--- src/rtl/hamming_dec.sv ---
// rtl/hamming_dec.sv - Hamming(21,16) single-error-correcting decoder with valid/ready handshakes
// Codeword bit i is position i+1; parity at positions 1,2,4,8,16.
module hamming_dec #(
  parameter bit CORRECT = 1'b1
) (
  input  logic        clk,
  input  logic        rst,
  input  logic [20:0] iData,
  input  logic        iValid,
  output logic        oReady,
  output logic [15:0] oData,
  output logic [1:0]  oErr,
  output logic [4:0]  oSyn,
  output logic        oValid,
  input  logic        iReady
);

  typedef enum logic [1:0] {IDLE, SYND, CORR, HOLD} state_t;

  state_t      state;
  state_t      state_nxt;
  logic [20:0] cw;
  logic [4:0]  syn;
  logic [4:0]  syn_c;
  logic [20:0] cw_fix;
  logic [1:0]  err_c;
  logic [15:0] data_c;

  always_ff @(posedge clk or negedge rst) begin
    if (!rst) state <= IDLE;
    else      state <= state_nxt;
  end

  always_comb begin
    state_nxt = state;
    case (state)
      IDLE:    if (iValid) state_nxt = SYND;
      SYND:    state_nxt = CORR;
      CORR:    state_nxt = HOLD;
      HOLD:    if (iReady) state_nxt = IDLE;
      default: state_nxt = IDLE;
    endcase
  end

  assign oReady = (state == IDLE);

  // Syndrome bit k covers every position whose index has bit k set.
  always_comb begin
    syn_c = '0;
    for (int p = 1; p <= 21; p++) begin
      for (int k = 0; k < 5; k++) begin
        if (((p >> k) & 1) == 1) syn_c[k] = syn_c[k] ^ cw[p-1];
      end
    end
  end

  always_comb begin
    cw_fix = cw;
    err_c  = 2'b00;
    if (syn != 5'd0 && syn <= 5'd21) begin
      err_c = 2'b01;
      if (CORRECT) cw_fix[syn - 5'd1] = ~cw[syn - 5'd1];
    end else if (syn != 5'd0) begin
      err_c = 2'b10;
    end
    data_c = {cw_fix[20:16], cw_fix[14:8], cw_fix[6:4], cw_fix[2]};
  end

  always_ff @(posedge clk or negedge rst) begin
    if (!rst) begin
      cw     <= '0;
      syn    <= '0;
      oData  <= '0;
      oErr   <= '0;
      oSyn   <= '0;
      oValid <= 1'b0;
    end else begin
      case (state)
        IDLE: if (iValid) cw <= iData;
        SYND: syn <= syn_c;
        CORR: begin
          oData  <= data_c;
          oErr   <= err_c;
          oSyn   <= syn;
          oValid <= 1'b1;
        end
        HOLD: if (iReady) oValid <= 1'b0;
        default: ;
      endcase
    end
  end

endmodule

--- config.mk ---
export PLATFORM = ihp-sg13g2
export DESIGN_NAME = hamming_dec
export DESIGN_NICKNAME = d
export VERILOG_FILES = /design/src/rtl/hamming_dec.sv
export SDC_FILE = /design/constraint.sdc
export NUM_CORES = 1
export LEC_CHECK = 0
export BUFFER_PORTS_ARGS = -buffer_cell sg13g2_buf_2
export CORE_MARGIN = 22
export CORE_UTILIZATION = 30
export CTS_CLUSTER_DIAMETER = 200
export CTS_CLUSTER_SIZE = 4
export DETAILED_ROUTE_END_ITERATION = 8
export PLACE_DENSITY = 0.56
export SETUP_SLACK_MARGIN = 0.2
export SLEW_MARGIN = 20
export SYNTH_ARGS = -nofsm -noshare
export SYNTH_HDL_FRONTEND = slang
export SYNTH_SLANG_ARGS = --single-unit
--- constraint.sdc ---
create_clock -name clk -period 2 [get_ports clk]
set_clock_uncertainty 0.15 [all_clocks]
set_input_delay 0.3 -clock clk [delete_from_list [all_inputs] [get_ports clk]]
set_output_delay 0.3 -clock clk [all_outputs]
set_load 0.05 [all_outputs]
**Word-level counts from Yosys, hierarchy flattened**

Index checks and enable logic that the tools add are counted.

- Add/sub/neg operators: 1
- Magnitude comparators: 3
- Equal/unequal tests: 5
- Multiplexer cells: 13
- Bitwise operators: 41
- Reduce and logical (&&, ||, !) cells: 8

Operators with widths:

| kind | count |
|---|---|
| 1-bit XOR | 40 |
| 21-bit bitwise mux | 1 |
| 21-bit 2-to-1 mux | 1 |
| 2-bit 2-to-1 mux | 4 |
| 2-bit one-hot mux with 4 select lines | 1 |
| 5-bit by 6-bit less-than comparator with 1-bit output (second input constant) | 1 |
| 2-bit AND reduction | 3 |
| 1-bit binary-select mux with 5-bit select | 1 |
| 1-bit demux with 5-bit select | 1 |
| 5-bit by 1-bit >= comparator with 1-bit output (second input constant) | 1 |
| 5-bit <= comparator (second input constant) | 1 |
| 5-bit nonzero test | 1 |
| 5-bit by 1-bit subtractor with 5-bit output (second input constant) | 1 |
| 2-bit == test (second input constant) | 2 |
| 2-bit != test (second input constant) | 2 |
| 1-bit 2-to-1 mux | 3 |
| 2-bit by 1-bit == test with 1-bit output (second input constant) | 1 |
| 1-bit logical AND | 2 |
| 2-bit logical NOT | 1 |
| 1-bit one-hot mux with 2 select lines | 1 |
| 2-bit nonzero test | 1 |
| 1-bit inverter | 1 |

- Register bits: 52
- Input bits: 25
- Output and inout port bits: 25
- Word-level logic and storage cells: 78

**Depth between registers and ports, before layout**

Gate-level depths: netlist (run 1).

- Word-level depth: 10
- Mapped depth: 7
- Depth with buffers taken out: 5

**Worst setup path after synthesis (run 1)**

Ideal clock, no wire load.

- Path type: register to register
- From: register state[1]
- To: register cw[10]
- Library setup time: 119 ps
- Arrival: 1113 ps
- Data required time: 1731 ps
- Path slack: 618 ps
- Stages on the path, launching flop included: 5
- Period minus slack after synthesis: 1382 ps
- Cells stage by stage: dfrbpq_1 -> nor2_1 -> nand2_1 -> buf_1 -> mux2_1

- Cells in the longest elaborated chain, start to end: 2

Ends and longest elaborated chain:

| what | RTL line | text |
|---|---|---|
| from (decl) | 20 | `state_t state;` |
| from (signal assigned) | 31 | `else state <= state_nxt;` |
| 2-bit logical NOT | n/a |  |
| named net oReady | 10 | `output logic oReady,` |
| 2-bit AND reduction (no line) | n/a |  |
| to (signal assigned) | 79 | `IDLE: if (iValid) cw <= iData;` |
| to (decl) | 22 | `logic [20:0] cw;` |

The timed path passes the listed nets, and every way through them passes these cells.
A chain may end at the register's enable or synchronous reset.

**Worst setup path in the final report (run 1)**

- From: register syn[0]
- To: register oData[5]

- Cells in the longest elaborated chain, start to end: 7
- Elaborated cells on any way between the ends: 14
- Those cells by class: add/sub: 1; order compare: 3; mux: 6; bitwise: 1; reduce/logical: 3

Ends and longest elaborated chain:

| what | RTL line | text |
|---|---|---|
| from (decl) | 23 | `logic [4:0] syn;` |
| from (signal assigned) | 80 | `SYND: syn <= syn_c;` |
| 5-bit by 1-bit subtractor with 5-bit output | 62 | `if (CORRECT) cw_fix[syn - 5'd1] = ~cw[syn - 5'd1];` |
| 5-bit by 6-bit less-than comparator with 1-bit output (implied by the code) / 5-bit by 1-bit >= comparator with 1-bit output (equally long branches) | 62 |  |
| 1-bit logical AND (implied by the code) | 62 |  |
| 1-bit 2-to-1 mux (implied by the code) | 62 |  |
| 1-bit demux with 5-bit select | 62 |  |
| 21-bit bitwise mux | 62 |  |
| 21-bit 2-to-1 mux (*) | 60 | `if (syn != 5'd0 && syn <= 5'd21) begin` |
| to (signal assigned) | 82 | `oData <= data_c;` |
| to (decl) | 11 | `output logic [15:0] oData,` |

Every way passes the cells marked *; elsewhere a longest branch is shown, timed or not. The select of a mux whose other input is x is not followed.

==> flow_summary.json, run 1 <==
{
  "wl_per_cell_microns": 28.9,
  "setup_viol": 0,
  "yosysWarningCount": 1,
  "path_clk_slew_ns": 0.05,
  "core_sq_um": 16900,
  "critPathCaptureType": "flip-flop",
  "n_tap_cell": 0,
  "root_buffer": "buf_4",
  "vdd_drop_max_uv": 9960,
  "p_leak_uw": 0.715,
  "wl_metal4_microns": 220,
  "synth-seq-cells": 52,
  "synth_flop_cell": "dfrbpq_1",
  "max-slew-margin-rel_pct": 86.6,
  "whs_ns": 0.0997,
  "r2r_end": "oData[5]",
  "io_pins": 50,
  "rsz0062_at_grt": "false",
  "final_cell_mix": "dfrbpq_1 (52), buf_2 (52), mux2_1 (34), xnor2_1 (30), buf_1 (28)",
  "netlist_area_sq_um": 5220,
  "postCtsSetupBuffers": 0,
  "overflow": 0,
  "fin_crit_sh_pct": 81.0,
  "crit_end": "oData[5]",
  "powerDensity_nw_per_um2": 906,
  "syn2layout_area_growth_pct": 12.3,
  "gp_congestion": 0.516,
  "antenna_found_initial": 0,
  "drc": 0,
  "max_clock_freq_mhz": 617,
  "grt_max_degree": 9,
  "nets": 381,
  "die_w_microns": 176,
  "clk-insertion-delay-late_ns": 0.24,
  "cts_tree": "built",
  "grt_use_total_pct": 4.71,
  "tightest_slew_ns": 0.336,
  "drv_fanout": 0,
  "crit_path_start_kind": "flip-flop",
  "cts_made_buffers": 9,
  "regToRegSetupSlack_ns": 0.38,
  "metal3_length_mm": 4.88,
  "fin_crit_ns": 1.62,
  "r2r_start": "syn[0]",
  "start_util_pct": 30.9,
  "hold_violations": 0,
  "metal2_length_mm": 5.26,
  "syn_avg_cell_area_sq_um": 18.5,
  "drive_gt1_share_pct": 17.9,
  "dieHeight_microns": 176,
  "portBuffers": 49,
  "grt_pass1_wl_mm": 16.1,
  "p_total_uw": 5310,
  "design.die.area_sq_um": 30900,
  "grt_pass1_vias": 2405,
  "crit_start": "syn[0]",
  "path_class": "reg2reg",
  "rows": 34,
  "drtPass1Iterations": 4,
  "cts_num_sinks": 52,
  "r2r_cells": 7,
  "setup-tns-final_ns": 0,
  "crit_arrival_ns": 1.59,
  "vias_per_cell": 6.31,
  "drt_wl_total_mm": 10.4,
  "synthCells": 282,
  "syn_nets": 307,
  "max_cap_viol_count": 0,
  "synth.distinct_cells": 29,
  "via_count": 2260,
  "hp-class": "in2reg",
  "cts_resized": 0,
  "critical_path_required_ns": 1.97,
  "hpwl_mm": 8.40,
  "worstPathMaxFanout": 7,
  "cts.path.max_buffers": 2,
  "drtIter0Drc": 110,
  "ant_nets": 0,
  "cts-hold-fix-buffers": 0,
  "num_antenna_cells": 0,
  "slew_viol_final": 0,
  "yosysSeqAreaShare_pct": 48.8,
  "h-tree-depth": 3,
  "status": "complete, no violations",
  "routed.top_layer": "Metal5"
}
## final cells by class
type | instances | area (sq um)
Clock buffer | 9 | 131
Clock inverter | 4 | 21.8
Fill cell | 1112 | 11000
Inverter | 7 | 38.1
Multi-Input combinational cell | 206 | 2450
Sequential cell | 52 | 2550
Timing Repair Buffer | 80 | 675
## power breakdown
group          switching (uW)  total (uW)  internal (uW)
Sequential                342        2450           2110
Combinational            1370        2470           1100
Clock                     218         391            172
## flip-flops by register name (all words and copies together), names as in the netlist
register,count
cw,21
oData,16
oSyn,5
syn,5
oErr,2
state,2
oValid,1
## through the flow
stage | util [%] | cell area [sq um] | instances | setup WS (ns)
4_1_cts | 34.7 | 5860 | 358 | 0.359
2_1_floorplan | - | 5220 | 282 | 0.618
5_1_grt | 34.7 | 5860 | 358 | 0.255
6_report | 34.7 | 5860 | 358 | 0.380
3_5_place_dp | 33.8 | 5710 | 345 | 0.378
3_3_place_gp | 33.8 | 5710 | 345 | 0.414
## synthesized netlist by cell type, types with 2 or more instances
master,n,area share (%)
nor2b_2,2,0.49
mux2_1,34,12
nor2_1,10,1.4
nor3_1,5,0.87
xnor2_1,30,8.3
nand3b_1,2,0.49
nand4_1,7,1.5
nand2_1,26,3.6
o21ai_1,26,4.5
and3_1,8,1.9
buf_1,10,1.4
mux4_1,2,1.5
buf_4,2,0.56
dfrbpq_1,52,49
xor2_1,4,1.1
nand2b_1,6,1.0
a21oi_1,13,2.3
nor2b_1,7,1.2
nand3_1,8,1.4
nor4_1,4,0.83
a22oi_1,3,0.62
a221oi_1,2,0.56
or2_1,2,0.35
inv_1,7,0.73
a21o_1,3,0.73
buf_2,4,0.70
## critical path, cell delays in order, from the launching register on
cell      delay (ns)
dfrbpq_1        0.24
buf_2           0.16
mux2_1          0.13
nand3_1         0.09
a21o_1          0.12
a221oi_1        0.32
buf_2           0.21
o21ai_1         0.08
## worst min-delay path by stage
stage	startpoint	to	slack, ns	cells after the start
finish	iData[16]	cw[16]	0.1	2
global route	iData[5]	cw[5]	0.07	2
CTS	iData[5]	cw[5]	0.09	2
detailed placement	oSyn[4]	oSyn[4]	0.13	2
global placement	oSyn[0]	oSyn[0]	0.13	2
floorplan	state[0]	state[1]	0.15	1
## layer usage
layer | global-route usage, % | vias up
Metal4 | 0.0147 | 2
Metal2 | 11.3 | 1036
Metal1 | - | 1171
Metal3 | 7.91 | 51
Metal5 | 0 | -
## kinds of logic after synthesis
logic type | share of synthesized area, %
simple gates | 15.5
xor+xnor | 9.46
flops | 48.8
compound gates | 8.69
mux | 13.3
buf+inv | 4.24
Note: power is estimated with default switching activity, not from simulation.
==> inputs of run 2 (changes only) <==
==> constraint.sdc (replaced) <==
create_clock -name clk -period 1.6 [get_ports clk]
set_clock_uncertainty 0.15 [all_clocks]
set_input_delay 0.24 -clock clk [delete_from_list [all_inputs] [get_ports clk]]
set_output_delay 0.24 -clock clk [all_outputs]
set_load 0.05 [all_outputs]
==> flow_summary.json, run 2 (same netlist as run 1, synthesis figures left out) <==
{
  "tightest_slew_ns": 0.290,
  "final_util_pct": 35.5,
  "vdd_drop_max_uv": 25200,
  "max_cap_viol_count": 0,
  "via_count": 2254,
  "root_buffer": "buf_4",
  "critical_path_required_ns": 1.57,
  "rows": 34,
  "grt_use_total_pct": 4.74,
  "final_cell_mix": "buf_2 (54), dfrbpq_1 (49), mux2_1 (34), buf_1 (34), xnor2_1 (30)",
  "hpwl_mm": 8.56,
  "powerDensity_nw_per_um2": 1120,
  "ant_nets": 0,
  "syn2layout_area_growth_pct": 15.0,
  "final_common_cell": "buf_2",
  "gp_congestion": 0.519,
  "antenna_found_initial": 0,
  "hold_violations": 0,
  "regMostFlops": "cw",
  "status": "complete, no violations",
  "start_util_pct": 30.9,
  "drtIter0Drc": 90,
  "drtPass1Iterations": 4,
  "n_tap_cell": 0,
  "vias_per_cell": 6.11,
  "path_clk_slew_ns": 0.05,
  "num_antenna_cells": 0,
  "grt_max_degree": 9,
  "whs_ns": 0.0410,
  "worstPathMaxFanout": 8,
  "cts_num_sinks": 52,
  "slew_viol_final": 0,
  "path_class": "reg2reg",
  "fin_crit_ns": 1.34,
  "design.die.area_sq_um": 30900,
  "grt_pass1_wl_mm": 16.2,
  "nets": 392,
  "cts_tree": "built",
  "dieHeight_microns": 176,
  "hp-class": "in2reg",
  "crit_path_start_kind": "flip-flop",
  "die_w_microns": 176,
  "p_leak_uw": 0.707,
  "clk-insertion-delay-late_ns": 0.24,
  "cts_made_buffers": 9,
  "crit_arrival_ns": 1.31,
  "drv_fanout": 0,
  "cts-hold-fix-buffers": 0,
  "largest_register_ffs": 21,
  "core_sq_um": 16900,
  "drc": 0,
  "portBuffers": 49,
  "wl_per_cell_microns": 28.7,
  "max-slew-margin-rel_pct": 88.4,
  "critPathCaptureType": "flip-flop",
  "fin_crit_sh_pct": 84.0,
  "grt_pass1_vias": 2461,
  "drive_gt1_share_pct": 20.9,
  "overflow": 0,
  "worst_slack_ns": 0.256,
  "h-tree-depth": 3,
  "max_clock_freq_mhz": 744,
  "setup_viol": 0,
  "drt_wl_total_mm": 10.6,
  "setup-tns-final_ns": 0,
  "cts.path.max_buffers": 2,
  "rsz0062_at_grt": "true",
  "top_regs": "cw (21), oData (16)",
  "post-place-ws_ns": 0.125,
  "io_pins": 50,
  "fillers": 1108
}
[run 2: worst max-delay path: stages (launching register included)]
cell	delay [ns]
dfrbpq_2	0.25
buf_1	0.14
buf_1	0.16
nand2_2	0.10
nor3_1	0.16
nand3_1	0.11
o21ai_1	0.07
o21ai_1	0.08
[run 2: per-stage QoR]
step	instance area, sq um	power [uW]	std cells
finish	6000	6730	369
global route	6000	7140	369
CTS	5950	6730	367
detailed placement	5790	6230	354
global placement	5790	6210	354
floorplan	5220	5450	282
[run 2: final timing paths]
check,end,from,cells after the start,slack (ns)
setup / recovery,oData[6],syn[1],7,0.26
min in group asynchronous,oSyn[1],rst,1,0.05
hold / removal,cw[16],iData[16],2,0.04
max in group asynchronous,cw[0],rst,3,0.82
setup reg to reg,oData[6],syn[1],7,0.26
hold reg to reg,oSyn[1],oSyn[1],2,0.14
[run 2: area by class of cell]
cell class	instances	area [sq um]	area share, %
Sequential cell	52	2550	42.6
Clock buffer	9	131	2.18
Clock inverter	4	21.8	0.363
Multi-Input combinational cell	206	2470	41.3
Inverter	7	38.1	0.635
Timing Repair Buffer	91	780	13.0
[run 2: where the power goes]
group	switching, uW	internal, uW	total [uW]
sequential	410	2640	3050
combinational	1750	1440	3190
clock	272	215	487
[run 2: what timing repair did]
action / in CTS / in global routing
gates cloned: 0 / 0
endpoints found under the setup margin: 11 / 14
pin swaps: 0 / 1
resized for setup: 3 / 7
setup buffers: 0 / 2
[run 2: routing by layer]
metal   vias up  track usage, %  wire length [microns]
Metal1     1190               -                      -
Metal2     1014            11.3                   5260
Metal3       50            7.97                   5020
Metal4        0          0.0294                    296
Metal5        -               0                      0
